<file path="config.mk">
export PLATFORM = ihp-sg13g2
export DESIGN_NAME = ram_access_arb
export DESIGN_NICKNAME = d
export VERILOG_FILES = /design/src/rtl/ram_arb_pkg.sv /design/src/rtl/ram_arb_pick.sv /design/src/rtl/ram_access_arb.sv
export SDC_FILE = /design/constraint.sdc
export NUM_CORES = 1
export LEC_CHECK = 0
export BUFFER_PORTS_ARGS = -buffer_cell sg13g2_buf_2
export CAP_MARGIN = 10
export CORE_MARGIN = 30
export CORE_UTILIZATION = 51
export DETAILED_ROUTE_END_ITERATION = 16
export PLACE_DENSITY_LB_ADDON = 0.1
export SLEW_MARGIN = 5
export SYNTH_ARGS = -nofsm -noshare
export SYNTH_HDL_FRONTEND = slang
export SYNTH_HIERARCHICAL = 1
export SYNTH_SLANG_ARGS = --single-unit
</file>
<file path="constraint.sdc">
create_clock -name clk -period 1.8 [get_ports clk]
set_input_delay 0.09 -clock clk [delete_from_list [all_inputs] [get_ports clk]]
set_output_delay 0.09 -clock clk [all_outputs]
set_load 0.02 [all_outputs]
</file>
<file path="src/rtl/ram_arb_pkg.sv">
`default_nettype none
// +----------------------------------------------------------------------------+
// | Module      : ram_arb_pkg                                                  |
// | Description : Shared types and constants for the two-requester RAM access  |
// |               arbiter (FSM states, grant owner, RAM read latency).         |
// | Revision    : 1.0 - initial release                                        |
// +----------------------------------------------------------------------------+
package ram_arb_pkg;

  typedef enum logic [1:0] {IDLE, GRANT_A, GRANT_B} arb_state_t;

  typedef enum logic {OWN_A, OWN_B} arb_owner_t;

  // Cycles between rd_enb and valid data_out on the RAM read port.
  localparam int RAM_RD_LAT = 1;

endpackage
`default_nettype wire

</file>
<file path="src/rtl/ram_arb_pick.sv">
`default_nettype none
// +----------------------------------------------------------------------------+
// | Module      : ram_arb_pick                                                 |
// | Description : Combinational winner select used when the arbiter is idle.   |
// |               Single request wins outright; contention is resolved by     |
// |               round-robin (RAM_ARB_RR_EN defined) or fixed A priority.     |
// | Revision    : 1.0 - initial release                                        |
// | Macro       : RAM_ARB_RR_EN - enables round-robin on contention            |
// | Ports       : req_a_i, req_b_i  - pending requests                         |
// |               last_grant_i      - owner of most recent grant (RR only)     |
// |               valid_o           - some requester wins this cycle           |
// |               owner_o           - the winning requester                    |
// +----------------------------------------------------------------------------+
module ram_arb_pick
  import ram_arb_pkg::*;
(
  input  logic       req_a_i,
  input  logic       req_b_i,
`ifdef RAM_ARB_RR_EN
  input  arb_owner_t last_grant_i,
`endif
  output logic       valid_o,
  output arb_owner_t owner_o
);

  always_comb begin
    valid_o = req_a_i | req_b_i;
    owner_o = OWN_A;
    if (req_a_i && req_b_i) begin
`ifdef RAM_ARB_RR_EN
      // Whoever was served last yields.
      owner_o = (last_grant_i == OWN_A) ? OWN_B : OWN_A;
`else
      owner_o = OWN_A;
`endif
    end else if (req_b_i) begin
      owner_o = OWN_B;
    end
  end

endmodule
`default_nettype wire

</file>
<file path="src/rtl/ram_access_arb.sv">
`default_nettype none
// +----------------------------------------------------------------------------+
// | Module      : ram_access_arb                                               |
// | Description : Shares one dual-port RAM (write port + 1-cycle registered    |
// |               read port) between requesters A and B. One command per      |
// |               cycle, registered RAM command outputs, read data returned   |
// |               to the owning requester via a read tag.                      |
// | Revision    : 1.0 - initial release                                        |
// | Macro       : RAM_ARB_RR_EN - round-robin on contended idle decisions;     |
// |               undefined gives fixed priority to A                          |
// | Ports       : req/we/addr/wdata_{a,b}  - requester commands                |
// |               gnt_{a,b}                - one-cycle grant pulses            |
// |               rvalid/rdata_{a,b}       - read return per requester         |
// |               wr_enb/wr_addr/data_in   - RAM write port                    |
// |               rd_enb/rd_addr/data_out  - RAM read port                     |
// +----------------------------------------------------------------------------+
module ram_access_arb
  import ram_arb_pkg::*;
#(
  parameter int DATA_WIDTH = 8,
  parameter int ADDR_WIDTH = 4
) (
  input  logic                  clk,
  input  logic                  rst,
  input  logic                  req_a,
  input  logic                  we_a,
  input  logic [ADDR_WIDTH-1:0] addr_a,
  input  logic [DATA_WIDTH-1:0] wdata_a,
  input  logic                  req_b,
  input  logic                  we_b,
  input  logic [ADDR_WIDTH-1:0] addr_b,
  input  logic [DATA_WIDTH-1:0] wdata_b,
  output logic                  gnt_a,
  output logic                  gnt_b,
  output logic                  rvalid_a,
  output logic                  rvalid_b,
  output logic [DATA_WIDTH-1:0] rdata_a,
  output logic [DATA_WIDTH-1:0] rdata_b,
  output logic                  wr_enb,
  output logic [ADDR_WIDTH-1:0] wr_addr,
  output logic [DATA_WIDTH-1:0] data_in,
  output logic                  rd_enb,
  output logic [ADDR_WIDTH-1:0] rd_addr,
  input  logic [DATA_WIDTH-1:0] data_out
);

  localparam int TAG_LAST = RAM_RD_LAT - 1;

  arb_state_t            state_q;
  logic                  gnt_a_q, gnt_b_q;
  logic                  wr_enb_q, rd_enb_q;
  logic [ADDR_WIDTH-1:0] wr_addr_q, rd_addr_q;
  logic [DATA_WIDTH-1:0] data_in_q;
  // Read tag pipeline: valid + owner, one stage per cycle of RAM read latency.
  logic [RAM_RD_LAT-1:0] tag_vld_q;
  arb_owner_t            tag_own_q [RAM_RD_LAT];

  logic                  pick_valid;
  arb_owner_t            pick_owner;

  logic                  grant_d;
  arb_owner_t            owner_d;
  logic                  cmd_we_d;
  logic [ADDR_WIDTH-1:0] cmd_addr_d;
  logic [DATA_WIDTH-1:0] cmd_wdata_d;

`ifdef RAM_ARB_RR_EN
  arb_owner_t            last_grant_q;
`endif

  ram_arb_pick u_pick (
    .req_a_i      (req_a),
    .req_b_i      (req_b),
`ifdef RAM_ARB_RR_EN
    .last_grant_i (last_grant_q),
`endif
    .valid_o      (pick_valid),
    .owner_o      (pick_owner)
  );

  // Next grant. From a GRANT state the current owner's req is ignored (it is
  // still the accepted transaction), so the slot goes to the other side.
  always_comb begin
    grant_d = 1'b0;
    owner_d = OWN_A;
    case (state_q)
      IDLE: begin
        grant_d = pick_valid;
        owner_d = pick_owner;
      end
      GRANT_A: begin
        grant_d = req_b;
        owner_d = OWN_B;
      end
      GRANT_B: begin
        grant_d = req_a;
        owner_d = OWN_A;
      end
      default: begin
        grant_d = 1'b0;
        owner_d = OWN_A;
      end
    endcase
  end

  always_comb begin
    cmd_we_d    = (owner_d == OWN_A) ? we_a    : we_b;
    cmd_addr_d  = (owner_d == OWN_A) ? addr_a  : addr_b;
    cmd_wdata_d = (owner_d == OWN_A) ? wdata_a : wdata_b;
  end

  always_ff @(posedge clk) begin
    if (rst) begin
      state_q   <= IDLE;
      gnt_a_q   <= 1'b0;
      gnt_b_q   <= 1'b0;
      wr_enb_q  <= 1'b0;
      rd_enb_q  <= 1'b0;
      wr_addr_q <= '0;
      rd_addr_q <= '0;
      data_in_q <= '0;
      tag_vld_q <= '0;
      for (int i = 0; i < RAM_RD_LAT; i++) tag_own_q[i] <= OWN_A;
`ifdef RAM_ARB_RR_EN
      last_grant_q <= OWN_B;
`endif
    end else begin
      // Tag the read issuing this cycle with its owner (current GRANT state).
      tag_vld_q[0] <= rd_enb_q;
      tag_own_q[0] <= (state_q == GRANT_B) ? OWN_B : OWN_A;
      for (int i = 1; i < RAM_RD_LAT; i++) begin
        tag_vld_q[i] <= tag_vld_q[i-1];
        tag_own_q[i] <= tag_own_q[i-1];
      end

      gnt_a_q  <= grant_d && (owner_d == OWN_A);
      gnt_b_q  <= grant_d && (owner_d == OWN_B);
      wr_enb_q <= grant_d && cmd_we_d;
      rd_enb_q <= grant_d && !cmd_we_d;

      if (grant_d) begin
        state_q <= (owner_d == OWN_A) ? GRANT_A : GRANT_B;
        // Address/data registers only move when their port is used.
        if (cmd_we_d) begin
          wr_addr_q <= cmd_addr_d;
          data_in_q <= cmd_wdata_d;
        end else begin
          rd_addr_q <= cmd_addr_d;
        end
`ifdef RAM_ARB_RR_EN
        last_grant_q <= owner_d;
`endif
      end else begin
        state_q <= IDLE;
      end
    end
  end

  assign gnt_a    = gnt_a_q;
  assign gnt_b    = gnt_b_q;
  assign wr_enb   = wr_enb_q;
  assign wr_addr  = wr_addr_q;
  assign data_in  = data_in_q;
  assign rd_enb   = rd_enb_q;
  assign rd_addr  = rd_addr_q;
  assign rvalid_a = tag_vld_q[TAG_LAST] && (tag_own_q[TAG_LAST] == OWN_A);
  assign rvalid_b = tag_vld_q[TAG_LAST] && (tag_own_q[TAG_LAST] == OWN_B);
  assign rdata_a  = data_out;
  assign rdata_b  = data_out;

endmodule
`default_nettype wire
</file>
<file path="ihp-sg13g2_excerpts/config.mk">
# From ihp-sg13g2/config.mk (excerpt)
# The design's config.mk overrides what is set with ?=.
export DONT_USE_CELLS += \
sg13g2_lgcp_1 \
sg13g2_sighold \
sg13g2_slgcp_1 \
sg13g2_dfrbp_2
export CORE_MARGIN ?= 17.5
export PLACE_DENSITY ?= 0.65
export MIN_ROUTING_LAYER    ?= Metal2
export MAX_ROUTING_LAYER    ?= Metal5
</file>
<file path="ihp-sg13g2_excerpts/tech.lef">
# From ihp-sg13g2/lef/sg13g2_tech.lef (excerpt)
LAYER Metal2
  TYPE ROUTING ;
  DIRECTION VERTICAL ;
  PITCH 0.48 ;
  WIDTH 0.20 ;
END Metal2
LAYER Metal3
  TYPE ROUTING ;
  DIRECTION HORIZONTAL ;
  PITCH 0.42 ;
  WIDTH 0.20 ;
END Metal3
LAYER Metal4
  TYPE ROUTING ;
  DIRECTION VERTICAL ;
  PITCH 0.48 ;
  WIDTH 0.20 ;
END Metal4
LAYER Metal5
  TYPE ROUTING ;
  DIRECTION HORIZONTAL ;
  PITCH 0.42 ;
  WIDTH 0.20 ;
END Metal5
# From ihp-sg13g2/lef/sg13g2_stdcell.lef (excerpt)
SITE CoreSite
  CLASS CORE ;
  SIZE 0.48 BY 3.78 ;
END CoreSite
</file>
<file path="ihp-sg13g2_excerpts/setRC.tcl">
# From ihp-sg13g2/setRC.tcl (excerpt)
# kohm/um and pF/um, for estimates until the routed wires are extracted.
set_layer_rc -layer Metal2 -resistance 2.53519E-03 -capacitance 1.69121E-04
set_layer_rc -layer Metal3 -resistance 1.54329E-03 -capacitance 1.82832E-04
set_layer_rc -layer Metal4 -resistance 6.31424E-04 -capacitance 1.66454E-04
set_layer_rc -layer Metal5 -resistance 6.84051E-04 -capacitance 8.57431E-05
set_wire_rc -signal -resistance 2.07259E-03 -capacitance 1.73072E-04
set_wire_rc -clock -resistance 2.48603E-03 -capacitance 1.44812E-04
</file>
<file path="ihp-sg13g2_excerpts/cells.lib">
/* Parts of the Liberty data used for synthesis and timing (excerpt, values as in the source).
   Cells: for some kinds of gate, the type with the most instances after synthesis (run 1). Some
   cells of the worst setup path after synthesis (run 1) are included. Delay tables are given for
   some arcs of that path, cut to the rows and columns near its slews and loads. Where several
   tables fit an arc's edges, the slowest sets its delay; tables that set no delay on this path are
   left out. Everything else is left out. */
/* ihp-sg13g2/lib/sg13g2_stdcell_typ_1p20V_25C.lib */
library (sg13g2_stdcell_typ_1p20V_25C) {
  delay_model : table_lookup;
  capacitive_load_unit (1,pf);
  leakage_power_unit : "1pW";
  time_unit : "1ns";
  voltage_unit : "1V";
  nom_temperature : 25;
  nom_voltage : 1.2;
  operating_conditions (sg13g2_stdcell_typ_1p20V_25C) {
    process : 1;
    temperature : 25;
    voltage : 1.2;
  }
  lu_table_template (TIMING_DELAY_7x7ds1) {
    variable_1 : input_net_transition;
    variable_2 : total_output_net_capacitance;
  }
  cell (sg13g2_a221oi_1) {
    area : 14.5152;
    pin (Y) {
      direction : "output";
      function : "!((A1*A2)+(B1*B2)+C1)";
      timing () {
        related_pin : "A2";
        timing_sense : negative_unate;
        timing_type : combinational;
        when : "(A1 * !B1 * !B2 * !C1)";
        cell_fall (TIMING_DELAY_7x7ds1) {
          index_1 ("0.0186, 0.0966");
          index_2 ("0.001, 0.0234");
          values ( \
            "0.0552026, 0.155315", \
            "0.0883934, 0.192661" \
          );
        }
      }
    }
    pin (A1) {
      direction : "input";
      capacitance : 0.00296655;
    }
    pin (A2) {
      direction : "input";
      capacitance : 0.00300247;
    }
    pin (B1) {
      direction : "input";
      capacitance : 0.00292453;
    }
    pin (B2) {
      direction : "input";
      capacitance : 0.00302059;
    }
    pin (C1) {
      direction : "input";
      capacitance : 0.0028559;
    }
  }
  cell (sg13g2_buf_1) {
    area : 7.2576;
    cell_leakage_power : 110.317;
    pin (X) {
      direction : "output";
      function : "A";
    }
    pin (A) {
      direction : "input";
      capacitance : 0.00226339;
    }
  }
  cell (sg13g2_buf_8) {
    area : 23.5872;
    pin (X) {
      direction : "output";
      function : "A";
      timing () {
        related_pin : "A";
        timing_sense : positive_unate;
        timing_type : combinational;
        cell_rise (TIMING_DELAY_7x7ds1) {
          index_1 ("0.174, 0.3294");
          index_2 ("0.001, 0.1872");
          values ( \
            "0.118276, 0.194256", \
            "0.153844, 0.234287" \
          );
        }
      }
    }
    pin (A) {
      direction : "input";
      capacitance : 0.00856578;
    }
  }
  cell (sg13g2_dfrbpq_1) {
    area : 48.9888;
    cell_leakage_power : 510.516;
    pin (Q) {
      direction : "output";
      function : "IQ";
      timing () {
        related_pin : "CLK";
        timing_sense : non_unate;
        timing_type : rising_edge;
        cell_rise (TIMING_DELAY_7x7ds1) {
          index_1 ("0.0186, 0.0966, 0.174");
          index_2 ("0.001, 0.0234");
          values ( \
            "0.156312, 0.221556", \
            "0.193883, 0.259702", \
            "0.219552, 0.28525" \
          );
        }
      }
    }
    pin (CLK) {
      direction : "input";
      capacitance : 0.00276968;
    }
    pin (D) {
      direction : "input";
      capacitance : 0.00141962;
    }
    pin (RESET_B) {
      direction : "input";
      capacitance : 0.00508666;
    }
    ff (IQ,IQN) {
      clear : "RESET_B'";
      clocked_on : "CLK";
      next_state : "D";
    }
  }
  cell (sg13g2_mux2_1) {
    area : 18.144;
    pin (X) {
      direction : "output";
      function : "(!S*A0)+(S*A1)";
      timing () {
        related_pin : "S";
        timing_sense : negative_unate;
        timing_type : combinational;
        when : "(A0 * !A1)";
        cell_fall (TIMING_DELAY_7x7ds1) {
          index_1 ("0.0186, 0.0966");
          index_2 ("0.001, 0.0234");
          values ( \
            "0.138607, 0.204684", \
            "0.171992, 0.237997" \
          );
        }
      }
    }
    pin (A0) {
      direction : "input";
      capacitance : 0.00278055;
    }
    pin (A1) {
      direction : "input";
      capacitance : 0.00288461;
    }
    pin (S) {
      direction : "input";
      capacitance : 0.00505031;
    }
  }
  cell (sg13g2_nor2_1) {
    area : 7.2576;
    cell_leakage_power : 82.9235;
    pin (Y) {
      direction : "output";
      function : "!(A+B)";
    }
    pin (A) {
      direction : "input";
      capacitance : 0.00304068;
    }
    pin (B) {
      direction : "input";
      capacitance : 0.00291906;
    }
  }
  cell (sg13g2_o21ai_1) {
    area : 9.072;
    pin (Y) {
      direction : "output";
      function : "!((A1+A2)*B1)";
      timing () {
        related_pin : "B1";
        timing_sense : negative_unate;
        timing_type : combinational;
        when : "(!A1 * A2)";
        cell_rise (TIMING_DELAY_7x7ds1) {
          index_1 ("0.0186, 0.0966");
          index_2 ("0.001, 0.0234");
          values ( \
            "0.0262113, 0.103863", \
            "0.049992, 0.147256" \
          );
        }
      }
    }
    pin (A1) {
      direction : "input";
      capacitance : 0.00337155;
    }
    pin (A2) {
      direction : "input";
      capacitance : 0.0033406;
    }
    pin (B1) {
      direction : "input";
      capacitance : 0.00320963;
    }
  }
}
</file>
Cells and area after synthesis (run 1), for the excerpt's cell types:

Instances and area
* nor2_1: number 37, area of all instances 268.5 µm²
* dfrbpq_1: number 24, area of all instances 1175.7 µm²
* buf_1: number 21, area of all instances 152.4 µm²
* mux2_1: number 17, area of all instances 308.4 µm²
* a221oi_1: number 16, area of all instances 232.2 µm²
* buf_8: number 2, area of all instances 47.2 µm²
* o21ai_1: number 2, area of all instances 18.1 µm²
* other types (13): number 39, area of all instances 303.0 µm²
* all cells: number 158, area of all instances 2505.7 µm²

Cell delays on the worst setup path before layout (run 1):

No wires, ideal clock.

* kind: flip-flop to flip-flop
* launch clock arrival: 0.0000 ns

Arc by arc
* dfrbpq_1: pins CLK->Q, edges rise->rise, slew at the input 0.0000 ns, output load 0.0202 pF, cell delay 0.2031 ns
* mux2_1: pins S->X, edges rise->fall, slew at the input 0.0907 ns, output load 0.0027 pF, cell delay 0.1746 ns
* mux2_2: pins A0->X, edges fall->fall, slew at the input 0.0345 ns, output load 0.0084 pF, cell delay 0.1384 ns
* buf_8: pins A->X, edges fall->fall, slew at the input 0.0448 ns, output load 0.0293 pF, cell delay 0.0856 ns
* o21ai_1: pins B1->Y, edges fall->rise, slew at the input 0.0273 ns, output load 0.0148 pF, cell delay 0.0781 ns
* buf_8: pins A->X, edges rise->rise, slew at the input 0.1832 ns, output load 0.0304 pF, cell delay 0.1324 ns
* a221oi_1: pins A2->Y, edges rise->fall, slew at the input 0.0360 ns, output load 0.0014 pF, cell delay 0.0646 ns

* data arrival time: 0.8767 ns
* required time: 1.6684 ns
* path slack: 0.7917 ns

==> impl_results.html, run 1 <==
<table>
<tr><th>Metric</th><th>Value</th></tr>
<tr><th colspan="2">Status</th></tr>
<tr><td>Run status</td><td>completed</td></tr>
<tr><th colspan="2">Drt</th></tr>
<tr><td># DRC</td><td>0</td></tr>
<tr><td>Routed wire length</td><td>5640 um</td></tr>
<tr><td>Length of the first detailed-routing pass in iterations</td><td>4</td></tr>
<tr><td>Vias per inst</td><td>5.34</td></tr>
<tr><td>DR vias</td><td>1186</td></tr>
<tr><td>Post-detailed-route count of antenna-violating nets</td><td>0</td></tr>
<tr><td>Post-DR wirelength/cell</td><td>25.4 um</td></tr>
<tr><td>Number of design-rule violations left by the first detailed-router iteration</td><td>73</td></tr>
<tr><th colspan="2">STA</th></tr>
<tr><td>Clock period minus worst slack</td><td>1290 ps</td></tr>
<tr><td>Max-slew headroom at the worst pin</td><td>85.8%</td></tr>
<tr><td>Worst clock skew on the final layout</td><td>1.36 ps</td></tr>
<tr><td>Final count of pins violating max slew</td><td>0</td></tr>
<tr><td>Number of max-fanout violations in the final report</td><td>0</td></tr>
<tr><td>RSZ-0062 raised after global routing</td><td>false</td></tr>
<tr><td>Post-route setup TNS</td><td>0 ps</td></tr>
<tr><td>Slew @ Worst Pin</td><td>356 ps</td></tr>
<tr><td>Final period utilization</td><td>71.8%</td></tr>
<tr><td>Hold Vio Cnt, Final</td><td>0</td></tr>
<tr><td>Setup violators final</td><td>0</td></tr>
<tr><td>F_max</td><td>774 MHz</td></tr>
<tr><th colspan="2">Power</th></tr>
<tr><td>Total power</td><td>1.32 mW</td></tr>
<tr><td>Internal portion of total power</td><td>1.04 mW</td></tr>
<tr><td>Sw frac</td><td>21.3%</td></tr>
<tr><td>Combinational Power Share</td><td>21.3%</td></tr>
<tr><td>Sequential fraction of design power</td><td>62.7%</td></tr>
<tr><td>Net switching power</td><td>281 uW</td></tr>
<tr><td>Leakage component of the power</td><td>118 nW</td></tr>
<tr><td>Clock network power share</td><td>16.0%</td></tr>
<tr><td>Maximum ir drop on the vdd rail</td><td>3280 uV</td></tr>
<tr><td>Power density of the placed cells</td><td>430 nW/um^2</td></tr>
<tr><th colspan="2">Finish</th></tr>
<tr><td>Synthesis-to-layout area growth</td><td>22.2%</td></tr>
<tr><td>Nets</td><td>262</td></tr>
<tr><td>Most common cell after layout, fill and taps aside</td><td>sg13g2_buf_2</td></tr>
<tr><td>Commonest cells after routing, fill and taps aside</td><td>sg13g2_buf_2 (51), sg13g2_nor2_1 (37), sg13g2_dfrbpq_1 (24), sg13g2_tiehi (24), sg13g2_inv_1 (19)</td></tr>
<tr><td>Fraction of layout instances using a drive strength above 1</td><td>26.1%</td></tr>
<tr><td>Area of combinational cells with multiple inputs</td><td>1000 um^2</td></tr>
<tr><td>Fill count</td><td>255</td></tr>
<tr><td>Antenna diodes</td><td>0</td></tr>
<tr><td>Flip-flop and latch area</td><td>1180 um^2</td></tr>
<tr><th colspan="2">Logic synthesis</th></tr>
<tr><td>Mean instance size in the synthesized netlist</td><td>15.9 um^2</td></tr>
<tr><td>Synthesized area</td><td>2510 um^2</td></tr>
<tr><td>Unique cell type count in the Yosys netlist</td><td>20</td></tr>
<tr><td>Post-synthesis cell type with the largest combined area</td><td>sg13g2_dfrbpq_1</td></tr>
<tr><td>Cell count after synthesis</td><td>158</td></tr>
<tr><td>Top area cells in the synthesized netlist</td><td>sg13g2_dfrbpq_1 (47%), sg13g2_mux2_1 (12%), sg13g2_nor2_1 (11%), sg13g2_a221oi_1 (9.3%), sg13g2_buf_1 (6.1%)</td></tr>
<tr><td>Share of the synthesized area in the top cell type</td><td>46.9%</td></tr>
<tr><td>#FFs+latches synth</td><td>24</td></tr>
<tr><td>Portion of the post-synthesis area used by sequential elements</td><td>46.9%</td></tr>
<tr><td>Syn. warnings</td><td>4</td></tr>
<tr><th colspan="2">Critical path</th></tr>
<tr><td>Crit path required time</td><td>1860 ps</td></tr>
<tr><td>Worst Setup Start Kind</td><td>flop</td></tr>
<tr><td>Crit path capture type</td><td>flop</td></tr>
<tr><td>Highest net fanout along the worst path</td><td>8</td></tr>
<tr><td>Critical path type</td><td>reg2reg</td></tr>
<tr><td>Worst endpoint data arrival time</td><td>1350 ps</td></tr>
<tr><th colspan="2">GRT</th></tr>
<tr><td>Number of antenna violations at the first check in global routing</td><td>0</td></tr>
<tr><td>Wire length of the first global-routing pass</td><td>8470 um</td></tr>
<tr><td>Overall routing resource usage</td><td>4.57%</td></tr>
<tr><td>Metal4 usage in global routing</td><td>0.265%</td></tr>
<tr><td>Metal3 global-route usage</td><td>7.16%</td></tr>
<tr><td>Via count of the first global-routing pass</td><td>1248</td></tr>
<tr><td>Total global routing overflow</td><td>0</td></tr>
<tr><td>Pin count of the biggest net entering global routing</td><td>9</td></tr>
<tr><td>Metal2 capacity usage during global routing</td><td>11.3%</td></tr>
<tr><td>Most used routing layer in global routing</td><td>Metal2</td></tr>
<tr><th colspan="2">Clocking</th></tr>
<tr><td>H-tree levels</td><td>2</td></tr>
<tr><td>Number of buffers between clock root and the deepest sink</td><td>2</td></tr>
<tr><td>Insertion delay of the later-clocked pin in the worst-skew pair</td><td>190 ps</td></tr>
<tr><td>Quantity of gates resized following cts</td><td>0</td></tr>
<tr><td>Post-CTS clock slew at the launch and capture registers of the worst setup and hold paths</td><td>40 ps</td></tr>
<tr><td>CTS Root Buffer Type</td><td>sg13g2_buf_4</td></tr>
<tr><td>Clock sink count</td><td>24</td></tr>
<tr><td>Post-CTS Hold Buffers</td><td>0</td></tr>
<tr><td>Number of buffers inserted to repair setup after CTS</td><td>0</td></tr>
<tr><td>Clock tree from TritonCTS</td><td>done</td></tr>
<tr><td>Number of CTS-inserted buffers</td><td>5</td></tr>
<tr><th colspan="2">Floorplanning</th></tr>
<tr><td>Initial core utilization</td><td>52.9%</td></tr>
<tr><td>Die H</td><td>130 um</td></tr>
<tr><td>Die Area</td><td>16900 um^2</td></tr>
<tr><td>Standard cell core area</td><td>4740 um^2</td></tr>
<tr><td>Row count</td><td>18</td></tr>
<tr><td>Chip Width</td><td>130 um</td></tr>
<tr><td>IO Pins</td><td>76</td></tr>
<tr><td>Tapcell Cnt</td><td>0</td></tr>
<tr><th colspan="2">Placed design</th></tr>
<tr><td>RD Place Congestion</td><td>0.540</td></tr>
<tr><td>Buffers added on ports</td><td>51</td></tr>
<tr><td>Detailed Place HPWL</td><td>4760 um</td></tr>
<tr><th colspan="2">Run</th></tr>
<tr><td>Max cap viols</td><td>0</td></tr>
<tr><th colspan="2">Min path</th></tr>
<tr><td>Min-Delay Path Class</td><td>in2reg</td></tr>
</table>
==> power by group through the flow <==
stage	Combinational [mW]	Clock [mW]	Sequential, mW
global route	0.309	0.232	0.831
detailed placement	0.284	0	0.836
global placement	0.278	0	0.835
floorplan	0.174	0	0.867
CTS	0.284	0.215	0.827
finish	0.281	0.211	0.827
==> layout make-up <==
type / instances / share of cell area [%]
Sequential cell: 24 / 38.4
Multi-Input combinational cell: 89 / 32.7
Timing Repair Buffer: 61 / 17.5
Tie cell: 24 / 5.69
Inverter: 19 / 3.38
Clock buffer: 5 / 2.37
==> state kept, by name, indices dropped and copies added, names as in the netlist <==
name and count:
rd_enb 1, wr_enb 1, tag_own_q 1, gnt_b 1, data_in 8, wr_addr 4
rd_addr 4, tag_vld_q 1, gnt_a 1, state_q 2
==> Yosys cell counts, drive strengths merged <==
library cell,instances
nor2,37
buf,25
dfrbpq,24
inv,19
mux2,18
a221oi,16
nor2b,6
nor3,3
o21ai,2
or2,2
a21oi,1
and2,1
nand2,1
nand2b,1
nand3b,1
tiehi,1
==> worst max-delay path, stage by stage, from the launching register on <==
cell	delay [ps]
sg13g2_dfrbpq_1	220
sg13g2_mux2_1	160
sg13g2_mux2_2	150
sg13g2_buf_1	190
sg13g2_nand3b_1	240
sg13g2_a221oi_1	190
==> layer usage <==
metal	wire, um	up-vias
Metal5	0	-
Metal4	186	0
Metal3	2460	42
Metal2	2990	510
Metal1	-	634
==> per-stage QoR <==
step                      area, um^2  hold WS, ps  utilization [%]  setup slack [ps]  instances
after floorplan                 2670          271                -               792        181
after global placement          2990          180             63.1               569        217
after detailed placement        2990          180             63.1               524        217
after CTS                       3060         69.5             64.7               515        222
after global routing            3060         70.6             64.7               433        222
final                           3060         72.5             64.7               508        222
==> path summary, 6_finish.rpt <==
path                         start                 endpoint  slack (ps)  depth (start not counted)
max          state_q[1]$_SDFF_PP0_  rd_addr[2]$_SDFFE_PP0P_         510                          5
min reg2reg      rd_enb$_SDFF_PP0_     tag_vld_q$_SDFF_PP0_         280                          1
max reg2reg  state_q[1]$_SDFF_PP0_  rd_addr[2]$_SDFFE_PP0P_         510                          5
min                            rst  wr_addr[2]$_SDFFE_PP0P_          70                          2
==> cell families after synthesis <==
logic type	count (synthesis)	synth area share (%)
simple gates	52	16.5
mux	18	13.1
flops	24	46.9
other cells	1	0.290
compound gates	19	10.4
buf+inv	44	12.8
Power figures use the tool's default switching activity.
==> inputs of run 2 (changes only) <==
--- a/config.mk
+++ b/config.mk
@@ -8,7 +8,7 @@
 export BUFFER_PORTS_ARGS = -buffer_cell sg13g2_buf_2
 export CAP_MARGIN = 10
 export CORE_MARGIN = 30
-export CORE_UTILIZATION = 51
+export CORE_UTILIZATION = 43
 export DETAILED_ROUTE_END_ITERATION = 16
 export PLACE_DENSITY_LB_ADDON = 0.1
 export SLEW_MARGIN = 5
==> constraint.sdc (replaced) <==
create_clock -name clk -period 1.17 [get_ports clk]
set_input_delay 0.0585 -clock clk [delete_from_list [all_inputs] [get_ports clk]]
set_output_delay 0.0585 -clock clk [all_outputs]
set_load 0.02 [all_outputs]
==> run 2 against run 1 <==
Compared with the run above:
- worst hold slack got worse by 48 ps
- critical path depth did not move
- setup slack worse by 430 ps
- via count shrank 0.59%
- sequential power rose by 54%
- utilization shrank 10 points
- combinational power up 59%
- largest cell class unchanged
- highest routed layer unchanged
==> impl_results.html, run 2 (same netlist as run 1, synthesis figures left out) <==
<table>
<tr><th>Metric</th><th>Value</th></tr>
<tr><th colspan="2">Status</th></tr>
<tr><td>Run status</td><td>completed (unchanged)</td></tr>
<tr><th colspan="2">GRT</th></tr>
<tr><td>Overall routing resource usage</td><td>4.47% (was 4.57%)</td></tr>
<tr><td>Metal4 usage in global routing</td><td>0.0254% (was 0.265%)</td></tr>
<tr><td>Metal3 global-route usage</td><td>7.40% (was 7.16%)</td></tr>
<tr><td>Pin count of the biggest net entering global routing</td><td>9 (unchanged)</td></tr>
<tr><td>Metal2 capacity usage during global routing</td><td>10.9% (was 11.3%)</td></tr>
<tr><td>Via count of the first global-routing pass</td><td>1322 (was 1248)</td></tr>
<tr><td>Number of antenna violations at the first check in global routing</td><td>0 (unchanged)</td></tr>
<tr><td>Total global routing overflow</td><td>0 (unchanged)</td></tr>
<tr><td>Wire length of the first global-routing pass</td><td>8740 um (was 8470 um)</td></tr>
<tr><td>Most used routing layer in global routing</td><td>Metal2 (unchanged)</td></tr>
<tr><th colspan="2">Clocking</th></tr>
<tr><td>Number of CTS-inserted buffers</td><td>5 (unchanged)</td></tr>
<tr><td>Post-CTS Hold Buffers</td><td>0 (unchanged)</td></tr>
<tr><td>Number of buffers between clock root and the deepest sink</td><td>2 (unchanged)</td></tr>
<tr><td>Clock tree from TritonCTS</td><td>done (unchanged)</td></tr>
<tr><td>Number of buffers inserted to repair setup after CTS</td><td>0 (unchanged)</td></tr>
<tr><td>Clock sink count</td><td>24 (unchanged)</td></tr>
<tr><td>Quantity of gates resized following cts</td><td>0 (unchanged)</td></tr>
<tr><td>H-tree levels</td><td>2 (unchanged)</td></tr>
<tr><td>Post-CTS clock slew at the launch and capture registers of the worst setup and hold paths</td><td>50 ps (was 40 ps)</td></tr>
<tr><td>Insertion delay of the later-clocked pin in the worst-skew pair</td><td>190 ps (about the same)</td></tr>
<tr><td>CTS Root Buffer Type</td><td>sg13g2_buf_4 (unchanged)</td></tr>
<tr><th colspan="2">Critical path</th></tr>
<tr><td>Flop2flop setup slack</td><td>80 ps (was 510 ps)</td></tr>
<tr><td>Standard cell with the maximum stage delay on the critical path</td><td>sg13g2_dfrbpq_1 (was sg13g2_nand3b_1)</td></tr>
<tr><td>Stage delay of the slowest cell on the critical path</td><td>210 ps (was 240 ps)</td></tr>
<tr><td>Worst path top cell family by delay</td><td>simple AND/OR/NAND/NOR gates (was multiplexers)</td></tr>
<tr><td>Count of buffer and inverter cells on the critical path</td><td>1 (unchanged)</td></tr>
<tr><td>Crit path required time</td><td>1220 ps (was 1860 ps)</td></tr>
<tr><td>Worst Setup Start Kind</td><td>flop (unchanged)</td></tr>
<tr><td>Critical path type</td><td>reg2reg (unchanged)</td></tr>
<tr><td>Series of cell instances along the critical path</td><td>or2_1 -&gt; nand2_1 -&gt; buf_2 -&gt; mux2_1 -&gt; a221oi_1 (was mux2_1 -&gt; mux2_2 -&gt; buf_1 -&gt; nand3b_1 -&gt; a221oi_1)</td></tr>
<tr><td>Highest net fanout along the worst path</td><td>8 (unchanged)</td></tr>
<tr><td>Crit path capture type</td><td>flop (unchanged)</td></tr>
<tr><td>Worst endpoint data arrival time</td><td>1140 ps (was 1350 ps)</td></tr>
<tr><th colspan="2">STA</th></tr>
<tr><td>Post-route setup TNS</td><td>0 ps (unchanged)</td></tr>
<tr><td>Max-slew headroom at the worst pin</td><td>92.0% (was 85.8%)</td></tr>
<tr><td>Final period utilization</td><td>93.6% (was 71.8%)</td></tr>
<tr><td>Final count of pins violating max slew</td><td>0 (unchanged)</td></tr>
<tr><td>F_max</td><td>913 MHz (was 774 MHz)</td></tr>
<tr><td>Number of max-fanout violations in the final report</td><td>0 (unchanged)</td></tr>
<tr><td>Slew @ Worst Pin</td><td>200 ps (was 356 ps)</td></tr>
<tr><td>Clock period minus worst slack</td><td>1090 ps (was 1290 ps)</td></tr>
<tr><td>Hold Vio Cnt, Final</td><td>0 (unchanged)</td></tr>
<tr><td>Worst clock skew on the final layout</td><td>2.53 ps (was 1.36 ps)</td></tr>
<tr><td>RSZ-0062 raised after global routing</td><td>false (unchanged)</td></tr>
<tr><td>Setup violators final</td><td>0 (unchanged)</td></tr>
<tr><th colspan="2">Finish</th></tr>
<tr><td>Nets</td><td>267 (was 262)</td></tr>
<tr><td>Synthesis-to-layout area growth</td><td>24.0% (was 22.2%)</td></tr>
<tr><td>Largest register FFs</td><td>8 (unchanged)</td></tr>
<tr><td>Antenna diodes</td><td>0 (unchanged)</td></tr>
<tr><td>Fraction of layout instances using a drive strength above 1</td><td>27.3% (was 26.1%)</td></tr>
<tr><td>Commonest cells after routing, fill and taps aside</td><td>sg13g2_buf_2 (55), sg13g2_nor2_1 (37), sg13g2_dfrbpq_1 (24), sg13g2_tiehi (24), sg13g2_inv_1 (19) (was sg13g2_buf_2 (51), sg13g2_nor2_1 (37), sg13g2_dfrbpq_1 (24), sg13g2_tiehi (24), sg13g2_inv_1 (19))</td></tr>
<tr><td>Most common cell after layout, fill and taps aside</td><td>sg13g2_buf_2 (unchanged)</td></tr>
<tr><th colspan="2">Floorplanning</th></tr>
<tr><td>Standard cell core area</td><td>5730 um^2 (was 4740 um^2)</td></tr>
<tr><td>Chip Width</td><td>136 um (was 130 um)</td></tr>
<tr><td>Die H</td><td>136 um (was 130 um)</td></tr>
<tr><td>Die Area</td><td>18600 um^2 (was 16900 um^2)</td></tr>
<tr><td>Row count</td><td>20 (was 18)</td></tr>
<tr><td>Tapcell Cnt</td><td>0 (unchanged)</td></tr>
<tr><td>Initial core utilization</td><td>43.7% (was 52.9%)</td></tr>
<tr><td>IO Pins</td><td>76 (unchanged)</td></tr>
<tr><th colspan="2">Drt</th></tr>
<tr><td>Routed wire length</td><td>5960 um (was 5640 um)</td></tr>
<tr><td>Number of design-rule violations left by the first detailed-router iteration</td><td>56 (was 73)</td></tr>
<tr><td># DRC</td><td>0 (unchanged)</td></tr>
<tr><td>Post-detailed-route count of antenna-violating nets</td><td>0 (unchanged)</td></tr>
<tr><td>Length of the first detailed-routing pass in iterations</td><td>4 (unchanged)</td></tr>
<tr><td>Post-DR wirelength/cell</td><td>26.2 um (was 25.4 um)</td></tr>
<tr><td>Vias per inst</td><td>5.19 (was 5.34)</td></tr>
<tr><td>DR vias</td><td>1179 (was 1186)</td></tr>
<tr><th colspan="2">Power</th></tr>
<tr><td>Total power</td><td>2.06 mW (was 1.32 mW)</td></tr>
<tr><td>Maximum ir drop on the vdd rail</td><td>4010 uV (was 3280 uV)</td></tr>
<tr><td>Power density of the placed cells</td><td>663 nW/um^2 (was 430 nW/um^2)</td></tr>
<tr><td>Leakage component of the power</td><td>176 nW (was 118 nW)</td></tr>
<tr><th colspan="2">Placed design</th></tr>
<tr><td>Buffers added on ports</td><td>51 (unchanged)</td></tr>
<tr><td>RD Place Congestion</td><td>0.538 (was 0.540)</td></tr>
<tr><td>Detailed Place HPWL</td><td>4970 um (was 4760 um)</td></tr>
<tr><th colspan="2">Min path</th></tr>
<tr><td>Min-Delay Path Class</td><td>in2reg (unchanged)</td></tr>
<tr><th colspan="2">Run</th></tr>
<tr><td>Max cap viols</td><td>0 (unchanged)</td></tr>
</table>
==> run 2: layer usage <==
| metal | routed length [um] | share of wire (%) |
|---|---|---|
| Metal5 | 0 | 0 |
| Metal4 | 75 | 1.3 |
| Metal3 | 2810 | 47 |
| Metal2 | 3080 | 52 |
==> run 2: power breakdown <==
group	switching (mW)	internal, mW
Sequential	0.0309	1.24
Combinational	0.240	0.207
Clock	0.182	0.158
==> run 2: final cells by class <==
type | count | area, um^2
Multi-Input combinational cell | 89 | 1000
Sequential cell | 24 | 1180
Timing Repair Buffer | 66 | 579
Tie cell | 24 | 174
Inverter | 19 | 103
Fill cell | 344 | 2630
Clock buffer | 5 | 72.6
==> run 2: worst paths after layout <==
kind | start | to | depth (start not counted)
hold / removal | rst | data_in[6]$_SDFFE_PP0P_ | 2
hold reg to reg | rd_enb$_SDFF_PP0_ | tag_vld_q$_SDFF_PP0_ | 1
setup reg to reg | state_q[0]$_SDFF_PP0_ | rd_addr[2]$_SDFFE_PP0P_ | 5
setup / recovery | state_q[0]$_SDFF_PP0_ | rd_addr[2]$_SDFFE_PP0P_ | 5
==> run 2: per-stage QoR <==
stage	hold WS (ps)	instance area, um^2	cells	setup slack [ps]	utilization [%]
floorplan	208	2670	181	162	-
global placement	117	3030	221	102	52.8
detailed placement	117	3030	221	88.2	52.8
CTS	20.9	3100	226	62.5	54.1
global route	25.5	3110	227	4.24	54.2
finish	24.9	3110	227	75.1	54.2
==> inputs of run 3 (changes only) <==
--- a/config.mk
+++ b/config.mk
@@ -7,7 +7,6 @@
 export LEC_CHECK = 0
 export BUFFER_PORTS_ARGS = -buffer_cell sg13g2_buf_2
 export CAP_MARGIN = 10
-export CORE_MARGIN = 30
 export CORE_UTILIZATION = 43
 export DETAILED_ROUTE_END_ITERATION = 16
 export PLACE_DENSITY_LB_ADDON = 0.1
==> run 3 against run 2 <==
Compared with the run above:
- sequential power hardly changed
- non-clock buffer count fell by 1
- register-to-register slack improved by 30 ps
- critical path depth is 1 lower
- largest power group unchanged
==> impl_results.html, run 3 (same netlist as run 1, synthesis figures left out) <==
<table>
<tr><th>Metric</th><th>Value</th></tr>
<tr><th colspan="2">Status</th></tr>
<tr><td>Run status</td><td>completed (unchanged)</td></tr>
<tr><th colspan="2">Floorplanning</th></tr>
<tr><td>Initial core utilization</td><td>46.0% (was 43.7%)</td></tr>
<tr><td>IO Pins</td><td>76 (unchanged)</td></tr>
<tr><td>Standard cell core area</td><td>5450 um^2 (was 5730 um^2)</td></tr>
<tr><td>Chip Width</td><td>111 um (was 136 um)</td></tr>
<tr><td>Die Area</td><td>12400 um^2 (was 18600 um^2)</td></tr>
<tr><td>Tapcell Cnt</td><td>0 (unchanged)</td></tr>
<tr><td>Row count</td><td>19 (was 20)</td></tr>
<tr><td>Die H</td><td>111 um (was 136 um)</td></tr>
<tr><th colspan="2">Placed design</th></tr>
<tr><td>RD Place Congestion</td><td>0.528 (was 0.538)</td></tr>
<tr><td>Number of placed instances, taps included</td><td>219 (was 221)</td></tr>
<tr><td>Instance area after placement</td><td>3020 um^2 (was 3030 um^2)</td></tr>
<tr><td>Detailed Place HPWL</td><td>4600 um (was 4970 um)</td></tr>
<tr><td>Setup WS pre-CTS</td><td>71.0 ps (was 88.2 ps)</td></tr>
<tr><td>Buffers added on ports</td><td>51 (unchanged)</td></tr>
<tr><th colspan="2">Finish</th></tr>
<tr><td>Nets</td><td>266 (was 267)</td></tr>
<tr><td>Fraction of layout instances using a drive strength above 1</td><td>29.6% (was 27.3%)</td></tr>
<tr><td>Antenna diodes</td><td>0 (unchanged)</td></tr>
<tr><td>Final std cells w/o fill</td><td>226 (was 227)</td></tr>
<tr><td>Largest register FFs</td><td>8 (unchanged)</td></tr>
<tr><td>Cell area after layout</td><td>3130 um^2 (was 3110 um^2)</td></tr>
<tr><td>Fill count</td><td>319 (was 344)</td></tr>
<tr><td>Final Core Density</td><td>57.5% (was 54.2%)</td></tr>
<tr><td>Synthesis-to-layout area growth</td><td>25.1% (was 24.0%)</td></tr>
<tr><td>Commonest cells after routing, fill and taps aside</td><td>sg13g2_buf_2 (54), sg13g2_nor2_1 (37), sg13g2_dfrbpq_1 (24), sg13g2_tiehi (24), sg13g2_inv_1 (19) (was sg13g2_buf_2 (55), sg13g2_nor2_1 (37), sg13g2_dfrbpq_1 (24), sg13g2_tiehi (24), sg13g2_inv_1 (19))</td></tr>
<tr><td>Most common cell after layout, fill and taps aside</td><td>sg13g2_buf_2 (unchanged)</td></tr>
<tr><th colspan="2">GRT</th></tr>
<tr><td>Total global routing overflow</td><td>0 (unchanged)</td></tr>
<tr><td>Via count of the first global-routing pass</td><td>1316 (was 1322)</td></tr>
<tr><td>Wire length of the first global-routing pass</td><td>8650 um (was 8740 um)</td></tr>
<tr><td>Number of antenna violations at the first check in global routing</td><td>0 (unchanged)</td></tr>
<tr><td>Pin count of the biggest net entering global routing</td><td>9 (unchanged)</td></tr>
<tr><td>Overall routing resource usage</td><td>6.34% (was 4.47%)</td></tr>
<tr><th colspan="2">Min path</th></tr>
<tr><td>Min-Delay Path Class</td><td>in2reg (unchanged)</td></tr>
<tr><th colspan="2">STA</th></tr>
<tr><td>Worst path setup slack after routing</td><td>100 ps (was 75.1 ps)</td></tr>
<tr><td>Final count of pins violating max slew</td><td>0 (unchanged)</td></tr>
<tr><td>Hold Vio Cnt, Final</td><td>0 (unchanged)</td></tr>
<tr><td>Max-slew headroom at the worst pin</td><td>92.6% (was 92.0%)</td></tr>
<tr><td>Worst clock skew on the final layout</td><td>6.39 ps (was 2.53 ps)</td></tr>
<tr><td>RSZ-0062 raised after global routing</td><td>false (unchanged)</td></tr>
<tr><td>Final period utilization</td><td>91.4% (was 93.6%)</td></tr>
<tr><td>Number of max-fanout violations in the final report</td><td>0 (unchanged)</td></tr>
<tr><td>Hold slack</td><td>63.1 ps (was 24.9 ps)</td></tr>
<tr><td>Post-route setup TNS</td><td>0 ps (unchanged)</td></tr>
<tr><td>Slew @ Worst Pin</td><td>185 ps (was 200 ps)</td></tr>
<tr><td>Setup violators final</td><td>0 (unchanged)</td></tr>
<tr><td>Clock period minus worst slack</td><td>1070 ps (was 1090 ps)</td></tr>
<tr><td>F_max</td><td>935 MHz (was 913 MHz)</td></tr>
<tr><th colspan="2">Drt</th></tr>
<tr><td>Vias per inst</td><td>5.36 (was 5.19)</td></tr>
<tr><td># DRC</td><td>0 (unchanged)</td></tr>
<tr><td>Metal4 routed WL</td><td>61 um (was 75 um)</td></tr>
<tr><td>Number of design-rule violations left by the first detailed-router iteration</td><td>73 (was 56)</td></tr>
<tr><td>Routed Metal3 length</td><td>2730 um (was 2810 um)</td></tr>
<tr><td>Post-detailed-route count of antenna-violating nets</td><td>0 (unchanged)</td></tr>
<tr><td>Length of the first detailed-routing pass in iterations</td><td>4 (unchanged)</td></tr>
<tr><td>Uppermost signal routing layer after detailed routing</td><td>Metal4 (unchanged)</td></tr>
<tr><td>Wire length the detailed router placed on Metal2</td><td>2810 um (was 3080 um)</td></tr>
<tr><td>Post-DR wirelength/cell</td><td>24.8 um (was 26.2 um)</td></tr>
<tr><td>Routed wire length</td><td>5600 um (was 5960 um)</td></tr>
<tr><td>DR vias</td><td>1211 (was 1179)</td></tr>
<tr><th colspan="2">Critical path</th></tr>
<tr><td>Crit path capture type</td><td>flop (unchanged)</td></tr>
<tr><td>Critical path type</td><td>reg2reg (unchanged)</td></tr>
<tr><td>Stage delay of the slowest cell on the critical path</td><td>240 ps (was 210 ps)</td></tr>
<tr><td>Series of cell instances along the critical path</td><td>mux2_1 -&gt; mux2_2 -&gt; buf_1 -&gt; a221oi_1 (was or2_1 -&gt; nand2_1 -&gt; buf_2 -&gt; mux2_1 -&gt; a221oi_1)</td></tr>
<tr><td>Crit path required time</td><td>1220 ps (about the same)</td></tr>
<tr><td>Worst Setup Start Kind</td><td>flop (unchanged)</td></tr>
<tr><td>Standard cell with the maximum stage delay on the critical path</td><td>sg13g2_dfrbpq_1 (unchanged)</td></tr>
<tr><td>Highest net fanout along the worst path</td><td>7 (was 8)</td></tr>
<tr><td>Worst endpoint data arrival time</td><td>1120 ps (was 1140 ps)</td></tr>
<tr><th colspan="2">Power</th></tr>
<tr><td>Leakage component of the power</td><td>158 nW (was 176 nW)</td></tr>
<tr><td>Total power</td><td>2.08 mW (was 2.06 mW)</td></tr>
<tr><td>Maximum ir drop on the vdd rail</td><td>2980 uV (was 4010 uV)</td></tr>
<tr><td>Power density of the placed cells</td><td>663 nW/um^2 (about the same)</td></tr>
<tr><th colspan="2">Clocking</th></tr>
<tr><td>Post-CTS clock slew at the launch and capture registers of the worst setup and hold paths</td><td>50 ps (about the same)</td></tr>
<tr><td>Clock tree from TritonCTS</td><td>done (unchanged)</td></tr>
<tr><td>Number of buffers between clock root and the deepest sink</td><td>2 (unchanged)</td></tr>
<tr><td>Insertion delay of the later-clocked pin in the worst-skew pair</td><td>190 ps (about the same)</td></tr>
<tr><td>Number of CTS-inserted buffers</td><td>5 (unchanged)</td></tr>
<tr><td>H-tree levels</td><td>2 (unchanged)</td></tr>
<tr><td>Post-CTS Hold Buffers</td><td>0 (unchanged)</td></tr>
<tr><td>Clock sink count</td><td>24 (unchanged)</td></tr>
<tr><td>CTS Root Buffer Type</td><td>sg13g2_buf_4 (unchanged)</td></tr>
<tr><th colspan="2">Run</th></tr>
<tr><td>Max cap viols</td><td>0 (unchanged)</td></tr>
</table>
[run 3: worst max-delay path, delay by kind of cell, from the launching register on]
family                 cells  cell delay (ps)
DFF                        1              240
AOI/OAI and AO/OA          1              160
buffers and inverters      1              160
muxes                      2              370
[run 3: cell type report]
class / instances / area (um^2) / area share [%]
tie: 24 / 174 / 5.56
inverter: 19 / 103 / 3.30
sequential: 24 / 1180 / 37.5
clock buffer: 5 / 72.6 / 2.32
timing repair buffer: 65 / 591 / 18.9
multi-input combinational: 89 / 1020 / 32.4
[run 3: path summary, 6_finish.rpt]
check / end / startpoint / slack (ps) / cells after the start
min reg2reg: tag_vld_q$_SDFF_PP0_ / rd_enb$_SDFF_PP0_ / 280 / 1
min: tag_vld_q$_SDFF_PP0_ / rst / 60 / 2
max reg2reg: data_in[7]$_SDFFE_PP0P_ / state_q[1]$_SDFF_PP0_ / 100 / 4
max: data_in[7]$_SDFFE_PP0P_ / state_q[1]$_SDFF_PP0_ / 100 / 4
[run 3: what timing repair did]
action / 4_1_cts / 5_1_grt
setup buffers: 0 / 2
gates resized for setup: 0 / 4
setup endpoints to repair: 0 / 16
[run 3: metal layers]
metal | track usage [%] | vias up
Metal3 | 10.8 | 20
Metal1 | - | 643
Metal4 | 0.117 | 0
Metal5 | 0 | -
Metal2 | 14.9 | 548
[run 3: where the power goes]
part	switching, mW	internal (mW)
clock network	0.183	0.158
logic	0.244	0.219
registers	0.0349	1.24
